## src/rtl/dlf16_pkg.sv

```systemverilog
// DLFloat16 shared definitions.
// Format is {sign, exp[5:0], mant[8:0]}: biased exponent, hidden leading one,
// no subnormals. The all-zero word encodes zero.
package dlf16_pkg;

    localparam int EXP_W  = 6;
    localparam int MANT_W = 9;
    localparam int FLT_W  = 1 + EXP_W + MANT_W;

    localparam logic [EXP_W-1:0] EXP_BIAS   = 6'd31;
    localparam logic [FLT_W-1:0] DLF16_ZERO = '0;

    typedef struct packed {
        logic              sign;
        logic [EXP_W-1:0]  exp;
        logic [MANT_W-1:0] mant;
    } dlf16_t;

    // Magnitude of a signed 32-bit value, computed one bit wider so that
    // -2^31 yields +2^31 instead of wrapping back to a negative number.
    function automatic logic [32:0] abs33(input logic [31:0] x);
        logic [32:0] wide;
        wide = {x[31], x};
        return x[31] ? (33'd0 - wide) : wide;
    endfunction

endpackage

```

## src/rtl/dlf16_i2f_core.sv

```systemverilog
// Combinational unsigned-magnitude to DLFloat16 converter.
// Finds the leading one, normalizes it to the hidden-bit position, keeps the
// next MANT_W bits (truncated, no rounding) and packs sign/exponent/mantissa.
//   sign   : sign to apply to a nonzero result
//   mag    : |x|, 0 .. 2^31
//   result : packed DLFloat16; zero magnitude gives the zero encoding
module dlf16_i2f_core
    import dlf16_pkg::*;
(
    input  logic        sign,
    input  logic [31:0] mag,
    output dlf16_t      result
);

    logic [4:0]  lead;
    logic [31:0] norm;
    logic [22:0] norm_unused;

    // NOTE: every variable gets a default at the top of the always_comb so no
    // path leaves one unassigned; that is what keeps it from becoming a latch.
    always_comb begin
        lead   = '0;
        norm   = '0;
        result = DLF16_ZERO;
        // Last match wins, so lead ends on the most significant set bit.
        for (int i = 0; i < 32; i++) begin
            if (mag[i]) begin
                lead = 5'(i);
            end
        end
        // Move the leading one to bit 31; the mantissa sits right below it.
        norm = mag << (5'd31 - lead);
        if (mag != '0) begin
            result.sign = sign;
            result.exp  = {1'b0, lead} + EXP_BIAS;
            result.mant = norm[30 -: MANT_W];
        end
    end

    // Hidden bit and truncated tail are dropped on purpose.
    assign norm_unused = {norm[31], norm[21:0]};

endmodule

```

## src/rtl/fp_cvt_sched.sv

```systemverilog
// Two-requester int32 -> DLFloat16 converter with one shared pipeline.
// Round-robin arbitration feeds S1 (sign, |x|, src, tag); the combinational
// converter sits between S1 and S2; S2 is the output register.
//   clk, rst_n            : clock, asynchronous active-low reset
//   in0_*/in1_*           : valid/ready operand ports with opaque tag
//   out_valid/out_ready   : result handshake
//   out_float             : DLFloat16 result {sign, exp[5:0], mant[8:0]}
//   out_src / out_tag     : originating requester and its tag
//   conv_count            : completed output handshakes, wraps at 16 bits
module fp_cvt_sched
    import dlf16_pkg::*;
#(
    parameter int TAG_W = 2
) (
    input  logic             clk,
    input  logic             rst_n,
    input  logic             in0_valid,
    output logic             in0_ready,
    input  logic [31:0]      in0_int,
    input  logic [TAG_W-1:0] in0_tag,
    input  logic             in1_valid,
    output logic             in1_ready,
    input  logic [31:0]      in1_int,
    input  logic [TAG_W-1:0] in1_tag,
    output logic             out_valid,
    input  logic             out_ready,
    output logic [15:0]      out_float,
    output logic             out_src,
    output logic [TAG_W-1:0] out_tag,
    output logic [15:0]      conv_count
);

    // Requester granted last on an accepted transfer; 1 so requester 0 wins
    // the first tie after reset.
    logic             last_grant;
    logic             grant0;
    logic             grant1;
    logic             s2_adv;
    logic             s1_load;

    logic             s1_valid;
    logic             s1_sign;
    logic [31:0]      s1_mag;
    logic             s1_src;
    logic [TAG_W-1:0] s1_tag;

    logic [31:0]      sel_int;
    logic [TAG_W-1:0] sel_tag;
    logic [32:0]      sel_mag;
    logic             sel_mag_unused;
    dlf16_t           conv_result;

    always_comb begin
        grant0 = in0_valid && (!in1_valid || last_grant);
        grant1 = in1_valid && (!in0_valid || !last_grant);
    end

    assign s2_adv  = !out_valid || out_ready;
    assign s1_load = !s1_valid || s2_adv;

    // Gated by rst_n so both readies drop the moment reset asserts.
    assign in0_ready = rst_n && grant0 && s1_load;
    assign in1_ready = rst_n && grant1 && s1_load;

    assign sel_int = in1_ready ? in1_int : in0_int;
    assign sel_tag = in1_ready ? in1_tag : in0_tag;
    assign sel_mag = abs33(sel_int);
    // |x| never exceeds 2^31, so the extra magnitude bit is always zero.
    assign sel_mag_unused = sel_mag[32];

    // NOTE: all state is updated with non-blocking assignments so every flop
    // samples the pre-edge values regardless of statement order.
    always_ff @(posedge clk or negedge rst_n) begin
        if (!rst_n) begin
            last_grant <= 1'b1;
            s1_valid   <= 1'b0;
        end else begin
            if (in0_ready) begin
                last_grant <= 1'b0;
            end else if (in1_ready) begin
                last_grant <= 1'b1;
            end
            if (s1_load) begin
                s1_valid <= in0_ready || in1_ready;
            end
        end
    end

    // NOTE: the S1 payload has no reset; it is only consumed while s1_valid
    // is set, and s1_valid is reset.
    always_ff @(posedge clk) begin
        if (s1_load && (in0_ready || in1_ready)) begin
            s1_sign <= sel_int[31];
            s1_mag  <= sel_mag[31:0];
            s1_src  <= in1_ready;
            s1_tag  <= sel_tag;
        end
    end

    dlf16_i2f_core u_core (
        .sign   (s1_sign),
        .mag    (s1_mag),
        .result (conv_result)
    );

    always_ff @(posedge clk or negedge rst_n) begin
        if (!rst_n) begin
            out_valid <= 1'b0;
            out_float <= '0;
            out_src   <= 1'b0;
            out_tag   <= '0;
        end else if (s2_adv) begin
            out_valid <= s1_valid;
            if (s1_valid) begin
                out_float <= conv_result;
                out_src   <= s1_src;
                out_tag   <= s1_tag;
            end
        end
    end

    always_ff @(posedge clk or negedge rst_n) begin
        if (!rst_n) begin
            conv_count <= '0;
        end else if (out_valid && out_ready) begin
            conv_count <= conv_count + 16'd1;
        end
    end

endmodule

```

## config.mk

```make
export PLATFORM = ihp-sg13g2
export DESIGN_NAME = fp_cvt_sched
export DESIGN_NICKNAME = d
export VERILOG_FILES = /design/src/rtl/dlf16_pkg.sv /design/src/rtl/dlf16_i2f_core.sv /design/src/rtl/fp_cvt_sched.sv
export SDC_FILE = /design/constraint.sdc
export NUM_CORES = 1
export LEC_CHECK = 0
export ABC_AREA = 1
export BUFFER_PORTS_ARGS = -buffer_cell sg13g2_buf_2
export CAP_MARGIN = 40
export CELL_PAD_IN_SITES_DETAIL_PLACEMENT = 1
export CELL_PAD_IN_SITES_GLOBAL_PLACEMENT = 1
export CORE_MARGIN = 20
export CORE_UTILIZATION = 31
export DETAILED_ROUTE_END_ITERATION = 7
export MAX_ROUTING_LAYER = Metal4
export PLACE_DENSITY_LB_ADDON = 0.1
export SETUP_SLACK_MARGIN = 0.3
export SLEW_MARGIN = 20
export SYNTH_ARGS = -nofsm -noshare
export SYNTH_HDL_FRONTEND = slang
export SYNTH_SLANG_ARGS = --single-unit
export TNS_END_PERCENT = 5
```

## constraint.sdc

```tcl
create_clock -name clk -period 6.4 [get_ports clk]
set_input_delay 0 -clock clk [delete_from_list [all_inputs] [get_ports clk]]
set_output_delay 0 -clock clk [all_outputs]
set_load 0.1 [all_outputs]
```

Word-level counts from Yosys, hierarchy flattened
Index checks and enable logic that the tools add are counted.

Output and inout port bits: 38. Flip-flop bits (word level): 74. Input port bits: 73. Logic and storage cells: 75.

Shift-type cells: 1. Reductions and logical operators: 21. Mux-type cells: 37. Add/sub/neg operators: 4.

Operators by type and width (count): two-way mux 5 bit (16); two-way mux 32 bit (1); two-way mux 4 bit (8); nonzero test 32 bit (1); left shift 32 x 5 -> 31 bit (1); subtractor 1 x 32 -> 32 bit, first input constant (1); two-way mux 31 bit (1); adder 16 x 1 -> 16 bit, second input constant (1); two-way mux 16 bit (1); two-way mux 3 bit (4); logical AND 1 bit (8); adder 5 x 5 -> 6 bit, second input constant (1); two-way mux 2 bit (3); logical NOT 1 bit (5); logical OR 1 bit (5); subtractor 5 bit, first input constant (1); two-way mux 1 bit (3); AND reduction 2 bit (1); nonzero test 2 bit (1).

Depth between registers and ports, before layout
Gate-level depths: netlist of run 1.

Depth after elaboration: 34. Mapped depth: 30. Mapped depth without buffers: 29.

Hierarchy
From an unflattened synthesis of run 1, not the netlist that was laid out.

Cells, all modules: 837. Area, all modules: 10405.2 um2.

By module, submodules not included: fp_cvt_sched (area an instance 7326.3 um2, cells each 464, seq. area each 3625.2 um2, instances 1); dlf16_i2f_core (area an instance 3078.9 um2, cells each 373, seq. area each 0.0 um2, instances 1).

Worst setup path before layout of run 1
Ideal clock, no wire load.

Path type: flip-flop to flip-flop. Start: reg out_valid. End: reg s1_mag[30]. Path slack: 3.776 ns. Clock period less this slack: 2.624 ns. Path buffers: 4. Arrival: 2.505 ns. Library setup time: 0.120 ns. Data required time: 6.280 ns. Stages on the path, launching flop included: 17. Cell sequence: dfrbpq_1 -> nand3_1 -> nand2_2 -> nor2b_2 -> buf_8 -> buf_2 -> buf_1 -> buf_1 -> o21ai_1 -> nor2b_1 -> nand4_1 -> nor3_2 -> nand3_1 -> nand2_1 -> nand2_1 -> nand3_1 -> nand2_1.

Word-level cells in the longest chain between the ends: 7. Elaborated cells on any way between the ends: 10. Those cells by class: 1 x add/sub; 2 x mux; 7 x reduce/logical.

RTL lines: start: declaration (line fp_cvt_sched.sv:25) `output logic out_valid,`; start signal: assignment (line fp_cvt_sched.sv:113) `out_valid <= s1_valid;`; logical NOT 1 bit * (line fp_cvt_sched.sv:58) `assign s2_adv = !out_valid || out_ready;`; logical OR 1 bit * (line fp_cvt_sched.sv:58); logical OR 1 bit * (line fp_cvt_sched.sv:59) `assign s1_load = !s1_valid || s2_adv;`; logical AND 1 bit * (line fp_cvt_sched.sv:63) `assign in1_ready = rst_n && grant1 && s1_load;`; net in1_ready (line fp_cvt_sched.sv:22) `output logic in1_ready,`; two-way mux 32 bit (line fp_cvt_sched.sv:65) `assign sel_int = in1_ready ? in1_int : in0_int;`; subtractor 1 x 32 -> 32 bit (line dlf16_pkg.sv:24) `return x[31] ? (33'd0 - wide) : wide;`; two-way mux 31 bit (line dlf16_pkg.sv:24); end signal: assignment (line fp_cvt_sched.sv:94) `s1_mag <= sel_mag[31:0];`; end: declaration (line fp_cvt_sched.sv:43) `logic [31:0] s1_mag;`.

Mark *: on every way through the listed nets, which the timed path passes. The rest lies on a longest branch. A chain may end at the register's enable or synchronous reset.

Worst setup path after layout of run 1
Start: reg out_valid. End: reg s1_mag[30].

Word-level cells in the longest chain between the ends: 7. Elaborated cells on any way between the ends: 10. Those cells by class: 1 x add/sub; 2 x mux; 7 x reduce/logical.

RTL lines (line): logical NOT 1 bit * (fp_cvt_sched.sv:58); logical OR 1 bit * (fp_cvt_sched.sv:58); logical OR 1 bit * (fp_cvt_sched.sv:59); logical AND 1 bit (fp_cvt_sched.sv:63); two-way mux 32 bit (fp_cvt_sched.sv:65); subtractor 1 x 32 -> 32 bit (dlf16_pkg.sv:24); two-way mux 31 bit (dlf16_pkg.sv:24).

Every way passes the cells marked *; elsewhere a longest branch is shown, timed or not.

==> out/metrics.csv, run 1 <==
stage,metric,value,unit
grt,antenna_found_initial,0,
floorplanning,placementRows,46,
run,cap_violations,0,
route,drt-initial-drc-count,177,
grt,grt_overflow_total,0,
clocking,cts-root-buf,buf_8,
yosys,synth_top_area_share,0.368,
route,metal4_length,73,µm
sta,fin_crit,2800,ps
floorplanning,initial_core_util,0.318,
route,vias_per_cell,5.46,
grt,grt_pass1_wl,38.7,mm
power_and_ir_drop,ir_worst_vdd,3.83,mV
worst_hold_path,min_path_type,in -> reg,
worst_setup_path,cp_slowest_cell,nand4_1,
yosys,yosysTopAreaCell,dfrbpq_1,
sta,setup_viol,0,
floorplanning,ios,111,
clocking,clkTransAtPathRegs,30,ps
floorplanning,fp.dieH,218,µm
sta,worst_pin_slew,341,ps
worst_setup_path,path_max_fanout,8,
power_and_ir_drop,p_leak,1140,nW
worst_setup_path,crit_chain,"nand3_1, nand2_2, nor2b_2, buf_1, buf_1, nand2_1, nand2_1, nor2_2, nand4_1, nor3_2, nand4_1, nor3_2, nand4_1, nor3_2, nand3_1, nand2_1, nand2_1, nand3_1, nand2_1",
yosys,synth_cell_types,29,
floorplanning,die_w,218,µm
final_layout,layout.nets,1080,
run_status,status,finished with violations,
worst_setup_path,cp.buffers_inverters,2,
worst_setup_path,cpMostUsedCell,nand2_1,
clocking,post-cts-setup-buffers,0,
route,avgRoutedWirePerCell,24.4,µm
yosys,yosysWarnings,1,
floorplanning,nWellTaps,0,
route,vias,5517,
floorplanning,core,31000,µm²
run_status,violations,max-fanout violations,
final_layout,antenna_cells,0,
route,wirelength,24.7,mm
grt,grt_max_degree,17,
clocking,postCtsHoldBufs,6,
route,drc,0,
clocking,clock_latency,310,ps
yosys,synth_seq_cells,74,
sta,fmax,357,MHz
yosys,synth.area.top_cells,"dfrbpq_1 37%, nand2_1 13%, o21ai_1 8.0%",
clocking,cts_buffers,17,
worst_setup_path,path_class,reg -> reg,
grt,grt_pass1_vias,6241,
sta,hold_ws,6.69,ps
route,wl_metal2,11.6,mm
sta,rsz0062_at_grt,no,
worst_setup_path,required,6590,ps
placement,placed_area,11200,µm²
sta,post-route-period-util,0.438,
route,ant_nets,0,
yosys,syn_avg_cell_area,12.1,µm²
grt,grt.total_usage,0.0974,
worst_setup_path,cp_top_family,simple AND/OR/NAND/NOR gates,
final_layout,drive_above_1_share,0.134,
sta,hold_violations,0,
clocking,htree_levels,4,
route,drt_pass1_iterations,4,
worst_setup_path,cp-end-kind,register,
worst_setup_path,slowest_delay,250,ps
final_layout,design_area,12100,µm²
sta,skew,14.3,ps
yosys,synth_compound_area_frac,0.151,
final_layout,syn_to_final_growth,22.9,%
sta,drv_fanout,1,
yosys,synth_seq_area_share,0.368,
sta,finalSetupTns,0,ps
sta,max-slew-margin-rel,0.864,
yosys,syn-cell-area,9850,µm²
sta,finalMaxSlewViolations,0,
yosys,synthFlopType,dfrbpq_1,
placement,portBuffers,110,
yosys,synth_comb_area_leader,simple AND/OR/NAND/NOR gates,
yosys,netlist_instances,817,
placement,routabilityCongestion,0.728,
power_and_ir_drop,finalPower,2.40,mW
yosys,synth-simple-area-share,0.354,
final_layout,fin_util,0.391,
worst_setup_path,cp.arrival,2990,ps
clocking,cts.path.max_buffers,2,
route,route.metal3.wl,13.0,mm
clocking,cts_resized,0,
yosys,synth_mux_area_frac,0.00368,
worst_setup_path,start_kind,register,
yosys,synth_xor_area_frac,0.0531,
power_and_ir_drop,power_density,198,nW/µm²
clocking,cts_tree,done,
floorplanning,die_area,47600,µm²
clocking,clkSinkCount,74,
placement,dpl.hpwl,20.6,mm
-- metal layers --
layer | vias up | global-route usage | part of all wire
Metal1 | 3047 | - | -
Metal5 | - | - | 0
Metal2 | 2462 | 0.150 | 0.47
Metal3 | 8 | 0.132 | 0.53
Metal4 | 0 | 0 | 0.0030
-- cell usage in the layout (no fill, tap or decap), types with 6 or more instances in the layout --
cell / synthesis / final
nor3_1: 9 / 9
xor2_1: 16 / 16
dfrbpq_1: 74 / 74
tiehi: 1 / 36
nor2b_1: 14 / 14
nand2_1: 179 / 179
nand2b_1: 33 / 33
xnor2_1: 20 / 20
nand3_1: 79 / 79
buf_16: 0 / 16
dlygate4sd3_1: 0 / 6
inv_1: 73 / 79
buf_2: 3 / 110
nor2_1: 102 / 102
a21o_1: 7 / 7
buf_1: 31 / 55
o21ai_1: 87 / 87
a21oi_1: 64 / 64
-- final timing paths --
path / end / slack (ps) / depth (start not counted) / start
worst max-delay path: s1_mag[30]$_DFFE_PP_ / 3600 / 19 / out_valid$_DFFE_PN0P_
worst min-delay path: s1_mag[31]$_SDFFCE_PN0P_ / 7 / 4 / in1_int[30]
worst max register to register: s1_mag[30]$_DFFE_PP_ / 3600 / 19 / out_valid$_DFFE_PN0P_
worst min register to register: conv_count[15]$_DFFE_PN0P_ / 280 / 1 / conv_count[15]$_DFFE_PN0P_
max in group asynchronous: out_float[7]$_DFFE_PN0P_ / 5140 / 6 / rst_n
min in group asynchronous: last_grant$_DFFE_PN1P_ / 280 / 2 / rst_n
-- tightest hold or removal path, stage by stage --
cell and delay (ps):
buf_2 50, o21ai_1 100, nand2_1 60, o21ai_1 60
-- synth_stat cells, types with 2 or more instances --
cell type  number
nor3_2          3
nor2_1        102
nand3_1        79
nand2b_1       33
dfrbpq_1       74
buf_2           3
xor2_1         16
nand4_1         3
nor3_1          9
inv_1          73
nand2_1       179
nor2b_1        14
mux2_1          2
a21oi_1        64
o21ai_1        87
buf_1          31
nand3b_1        4
xnor2_1        20
and2_1          5
a21o_1          7
-- cell families after synthesis --
logic type / Yosys count
buffers and inverters: 109
XOR/XNOR: 36
AND/OR/NAND/NOR: 435
multiplexers: 2
other: 1
flip-flops: 74
AO/OA/AOI/OAI: 160
-- report_power, final --
part           internal, mW  total, mW  switching (mW)
Sequential            0.822      0.898          0.0766
Clock                 0.377      0.543           0.165
Combinational         0.274      0.956           0.682
-- state kept, by name (all words and copies together) (netlist names) --
name / count
out_tag: 2
s1_sign: 1
conv_count: 16
last_grant: 1
s1_src: 1
out_src: 1
s1_tag: 2
out_float: 16
out_valid: 1
s1_mag: 32
s1_valid: 1
-- through the flow --
step	std cells	worst slack, ps
2_1_floorplan	852	3780
3_3_place_gp	982	3650
3_5_place_dp	982	3560
4_1_cts	1011	3540
5_1_grt	1011	3210
6_report	1011	3600
-- cell type report --
cell class,instances,area (µm²)
Fill cell,2354,18900
Tie cell,36,261
Inverter,74,408
Clock buffer,17,749
Clock inverter,6,32.7
Sequential cell,74,3630
Timing Repair Buffer,171,1500
Multi-Input combinational cell,633,5530
Power figures use the tool's default switching activity.
==> run 2, diff against run 1 <==
Clock period 6.4 ns to 2.9 ns, I/O delays scaled along.
==> out/metrics.csv, run 2 (synthesis results as in run 1) <==
stage,metric,value,unit
final_layout,top_register,s1_mag,
final_layout,drive_above_1_share,0.145,
clocking,clkTransAtPathRegs,30,ps
sta,setup_viol,0,
final_layout,antenna_cells,0,
worst_setup_path,cp.depth,20,
floorplanning,core,31000,µm²
grt,grt.total_usage,0.0999,
placement,dpl.hpwl,21.2,mm
power_and_ir_drop,ir_worst_vdd,7.79,mV
route,vias_per_cell,5.54,
route,drt_pass1_iterations,4,
final_layout,layout_commonest_cell,nand2_1,
worst_hold_path,min_path_type,in -> reg,
grt,top_usage_layer,Metal2,
floorplanning,ios,111,
worst_setup_path,path_max_fanout,6,
run,cap_violations,0,
floorplanning,fp.dieH,218,µm
sta,drv_fanout,1,
clocking,clkSinkCount,74,
placement,portBuffers,110,
placement,routabilityCongestion,0.717,
sta,worst_pin_slew,372,ps
run_status,violations,max-fanout violations,
worst_setup_path,cp_top_family,simple AND/OR/NAND/NOR gates,
sta,max-slew-margin-rel,0.852,
grt,grt_overflow_total,0,
sta,fmax,401,MHz
worst_setup_path,start_kind,register,
route,vias,5715,
clocking,cts-root-buf,buf_8,
route,drt-initial-drc-count,168,
grt,grt_pass1_wl,39.7,mm
floorplanning,die_w,218,µm
power_and_ir_drop,power_density,434,nW/µm²
sta,layout_setup_ws,409,ps
sta,skew,12.0,ps
grt,grt_util_metal2,0.154,
final_layout,largest_reg_flops,32,
final_layout,mostFrequentLayoutCells,"175 x nand2_1, 118 x buf_2, 102 x nor2_1",
worst_setup_path,crit_chain,"inv_1, a21oi_2, nand3_1, buf_2, nand2_1, nand2_2, nor2_2, nand4_1, buf_2, nor3_2, nand4_1, buf_4, nor3_2, nand4_1, nor3_2, nand3_1, nand2_1, nand2_1, nand3_1, nand2_1",
sta,rsz0062_at_grt,yes,
clocking,cts_tree,done,
grt,grtUsagemetal3,0.136,
worst_hold_path,hold_depth,5,
route,avgRoutedWirePerCell,25.0,µm
grt,grt_pass1_vias,6282,
grt,antenna_found_initial,0,
clocking,clock_latency,300,ps
worst_setup_path,reg2reg_depth,20,
clocking,htree_levels,4,
grt,grt_max_degree,17,
route,drc,0,
worst_setup_path,required,3080,ps
placement,dp_slack,278,ps
worst_setup_path,path_class,reg -> reg,
floorplanning,initial_core_util,0.318,
floorplanning,placementRows,46,
final_layout,layout.nets,1100,
power_and_ir_drop,p_leak,1120,nW
worst_setup_path,cp.buffers_inverters,4,
clocking,cts.path.max_buffers,2,
sta,finalSetupTns,0,ps
worst_setup_path,cp-end-kind,register,
sta,post-route-period-util,0.859,
sta,fin_crit,2490,ps
floorplanning,die_area,47600,µm²
worst_setup_path,slowest_delay,230,ps
grt,metal4_usage,0,
final_layout,reg_top3,"s1_mag: 32 flops, conv_count: 16 flops, out_float: 16 flops",
worst_setup_path,cp.arrival,2670,ps
sta,hold_violations,0,
floorplanning,nWellTaps,0,
final_layout,syn_to_final_growth,24.9,%
worst_setup_path,cp_slowest_cell,nand4_1,
route,ant_nets,0,
worst_setup_path,cpMostUsedCell,nand2_1,
run_status,status,finished with violations,
placement,placed_area,11300,µm²
clocking,cts_buffers,17,
final_layout,design_area,12300,µm²
sta,finalMaxSlewViolations,0,
route,wirelength,25.7,mm
run 2: cell count changes in the layout (fill, tap and decap cells not counted):
cell	delta
buf_1	+10
buf_8	+1
nand2_2	+4
buf_4	+1
nand2_1	-4
buf_2	+8
run 2: cell type report:
type,count,area (µm²)
repair buffers,191,1680
clock buffers,17,749
fillers,2375,18700
tie cells,36,261
flip-flops and latches,74,3630
clock inverters,6,32.7
multi-input cells,633,5550
inverters,74,408
run 2: what timing repair did:
| item | 4_1_cts | 5_1_grt |
|---|---|---|
| pin swaps | 2 | 9 |
| setup buffers | 1 | 16 |
| hold buffers | 6 | 0 |
| setup endpoints to repair | 1 | 17 |
| endpoints found under the hold margin | 6 | 0 |
| resized for setup | 0 | 6 |
run 2: path summary, 6_finish.rpt:
path,start,to,slack (ps)
worst max-delay path,last_grant$_DFFE_PN1P_,s1_mag[30]$_DFFE_PP_,410
min in group asynchronous,rst_n,last_grant$_DFFE_PN1P_,300
worst max register to register,last_grant$_DFFE_PN1P_,s1_mag[30]$_DFFE_PP_,410
worst min-delay path,in1_int[0],s1_mag[0]$_DFFE_PP_,30
max in group asynchronous,rst_n,out_float[5]$_DFFE_PN0P_,1590
worst min register to register,conv_count[15]$_DFFE_PN0P_,conv_count[15]$_DFFE_PN0P_,280
run 2: worst reg2reg max path, stage by stage, from the launching register on:
cell and delay (ps):
dfrbpq_1 180, inv_1 60, a21oi_2 70, nand3_1 220
buf_2 150, nand2_1 50, nand2_2 60, nor2_2 80
nand4_1 110, buf_2 120, nor3_2 130, nand4_1 120
buf_4 120, nor3_2 150, nand4_1 230, nor3_2 180
nand3_1 150, nand2_1 70, nand2_1 50, nand3_1 50
nand2_1 40
run 2: report_power, final:
part	total [mW]	switching, mW	internal [mW]
sequential	1.98	0.167	1.81
clock	1.20	0.366	0.831
combinational	2.16	1.53	0.632
total	5.34	2.06	3.28
run 2: per-stage QoR:
step,power (mW),cells,hold WS (ps),util
finish,5.34,1031,29.0,0.397
global route,5.69,1031,38.7,0.397
CTS,5.39,1015,13.7,0.393
detailed placement,4.16,985,226,0.364
global placement,4.14,985,222,0.364
floorplan,3.54,852,97.0,-
run 2: per-layer routing:
| metal | routed length [µm] | part of all wire |
|---|---|---|
| Metal3 | 13200 | 0.51 |
| Metal5 | 0 | 0 |
| Metal4 | 204 | 0.0079 |
| Metal2 | 12300 | 0.48 |
==> run 3, diff against run 2 <==
==> constraint.sdc (replaced) <==
create_clock -name clk -period 2.9 [get_ports clk]
set_input_delay 0.29 -clock clk [delete_from_list [all_inputs] [get_ports clk]]
set_output_delay 0.29 -clock clk [all_outputs]
set_load 0.1 [all_outputs]
==> out/metrics.csv, run 3 (synthesis results as in run 1) <==
stage,metric,value,unit
run_status,status,finished with violations,
run_status,violations,max-fanout violations,
worst_setup_path,reg2reg_depth,30,
floorplanning,nWellTaps,0,
final_layout,antenna_cells,0,
worst_setup_path,required,3070,ps
placement,placed_area,11300,µm²
clocking,cts.path.max_buffers,2,
sta,hold_violations,0,
floorplanning,initial_core_util,0.318,
power_and_ir_drop,p_leak,1110,nW
placement,place_inst,990,
sta,post-route-period-util,0.882,
worst_setup_path,cp-end-kind,register,
worst_setup_path,cp.arrival,2730,ps
sta,fmax,391,MHz
placement,dpl.hpwl,20.9,mm
worst_setup_path,path_class,reg -> reg,
clocking,clkSinkCount,74,
sta,setup_viol,0,
placement,portBuffers,110,
grt,grt_max_degree,17,
worst_setup_path,cp_top_family,buffers and inverters,
power_and_ir_drop,power_density,429,nW/µm²
floorplanning,ios,111,
worst_setup_path,start_kind,register,
worst_setup_path,path_max_fanout,6,
grt,top_usage_layer,Metal2,
clocking,clkTransAtPathRegs,30,ps
route,drt-initial-drc-count,176,
grt,grtUsagemetal3,0.135,
placement,routabilityCongestion,0.721,
worst_setup_path,cp_slowest_cell,dfrbpq_2,
sta,worst_pin_slew,368,ps
grt,antenna_found_initial,0,
final_layout,layout_commonest_cell,nand2_1,
route,drc,0,
sta,rsz0062_at_grt,yes,
final_layout,layout.nets,1129,
route,vias_per_cell,5.50,
grt,grt_pass1_vias,6342,
floorplanning,die_area,47600,µm²
power_and_ir_drop,finalPower,5.33,mW
worst_setup_path,startpoint,out_valid$_DFFE_PN0P_,
final_layout,top_register,s1_mag,
grt,grt.total_usage,0.0988,
power_and_ir_drop,ir_worst_vdd,5.67,mV
worst_setup_path,cp.depth,30,
worst_setup_path,slowest_delay,190,ps
final_layout,design_area,12400,µm²
final_layout,syn_to_final_growth,26.2,%
floorplanning,fp.dieH,218,µm
worst_setup_path,r2r-end,s1_mag[2]$_DFFE_PP_,
floorplanning,core,31000,µm²
final_layout,drive_above_1_share,0.138,
clocking,cts_tree,done,
worst_setup_path,rrSetupSlack,340,ps
sta,skew,14.9,ps
run,cap_violations,0,
sta,fin_crit,2560,ps
clocking,clock_latency,300,ps
worst_setup_path,cpMostUsedCell,buf_1,
sta,drv_fanout,1,
sta,finalMaxSlewViolations,0,
route,ant_nets,0,
worst_setup_path,cp.buffers_inverters,22,
clocking,htree_levels,4,
grt,grt_overflow_total,0,
sta,max-slew-margin-rel,0.853,
final_layout,instances_no_fill,1060,
sta,finalSetupTns,0,ps
clocking,postCtsHoldBufs,0,
route,vias,5830,
clocking,cts-root-buf,buf_8,
floorplanning,die_w,218,µm
grt,grt_pass1_wl,39.3,mm
route,wirelength,25.9,mm
grt,metal4_usage,0,
final_layout,mostFrequentLayoutCells,"179 x nand2_1, 118 x buf_2, 102 x nor2_1",
grt,grt_util_metal2,0.151,
floorplanning,placementRows,46,
route,drt_pass1_iterations,4,
clocking,cts_buffers,17,
final_layout,largest_reg_flops,32,
final_layout,reg_top3,"s1_mag: 32 flops, conv_count: 16 flops, out_float: 16 flops",
worst_setup_path,setup.worst_path.end,s1_mag[2]$_DFFE_PP_,
route,avgRoutedWirePerCell,24.4,µm
worst_setup_path,timing.rr.start,out_valid$_DFFE_PN0P_,
worst_hold_path,min_path_type,in -> reg,
## run 3: changes by cell type in the layout (fill, tap and decap cells not counted), sizes merged
cell and delta:
buf +35, dlygate4sd3 -6
## run 3: what timing repair did
| action | CTS | global route |
|---|---|---|
| setup endpoints to repair | 1 | 13 |
| hold endpoints to repair | 0 | 0 |
| resized for setup | 0 | 4 |
| setup buffers | 1 | 46 |
| pin swaps | 1 | 12 |
## run 3: cell type report
cell class | instances | area (µm²)
fill | 2390 | 18500
multi-input combinational | 633 | 5530
sequential | 74 | 3630
timing repair buffer | 220 | 1820
clock buffer | 17 | 749
inverter | 74 | 408
tie | 36 | 261
clock inverter | 6 | 32.7
## run 3: worst min-delay path by stage
stage                               start                          to  slack [ps]  depth (start not counted)
2_1_floorplan           s1_sign$_DFFE_PP_   out_float[15]$_DFFE_PN0P_         270                          2
3_3_place_gp   conv_count[15]$_DFFE_PN0P_  conv_count[15]$_DFFE_PN0P_         270                          1
3_5_place_dp   conv_count[15]$_DFFE_PN0P_  conv_count[15]$_DFFE_PN0P_         270                          1
4_1_cts                        in1_tag[1]         s1_tag[1]$_DFFE_PP_         190                          3
5_1_grt                        in1_tag[1]         s1_tag[1]$_DFFE_PP_         200                          3
6_report                       in1_tag[1]         s1_tag[1]$_DFFE_PP_         210                          3
## run 3: per-layer routing
layer	routed length (µm)	vias to the layer above
Metal3	13400	22
Metal1	-	3147
Metal5	0	-
Metal4	195	0
Metal2	12300	2661
## run 3: report_power, final
part | internal, mW | total, mW | switching [mW]
registers | 1.81 | 1.98 | 0.163
clock network | 0.831 | 1.20 | 0.368
logic | 0.623 | 2.15 | 1.53
## run 3: tightest hold or removal path, stage by stage
cell and delay (ps):
buf_2 60, nor2_1 70, o21ai_1 70
## run 3: per-stage QoR
stage	util	hold slack, ps	setup WS, ps
floorplan	-	268	426
global placement	0.365	270	227
detailed placement	0.365	275	143
CTS	0.390	186	343
global route	0.401	196	109
finish	0.401	215	343
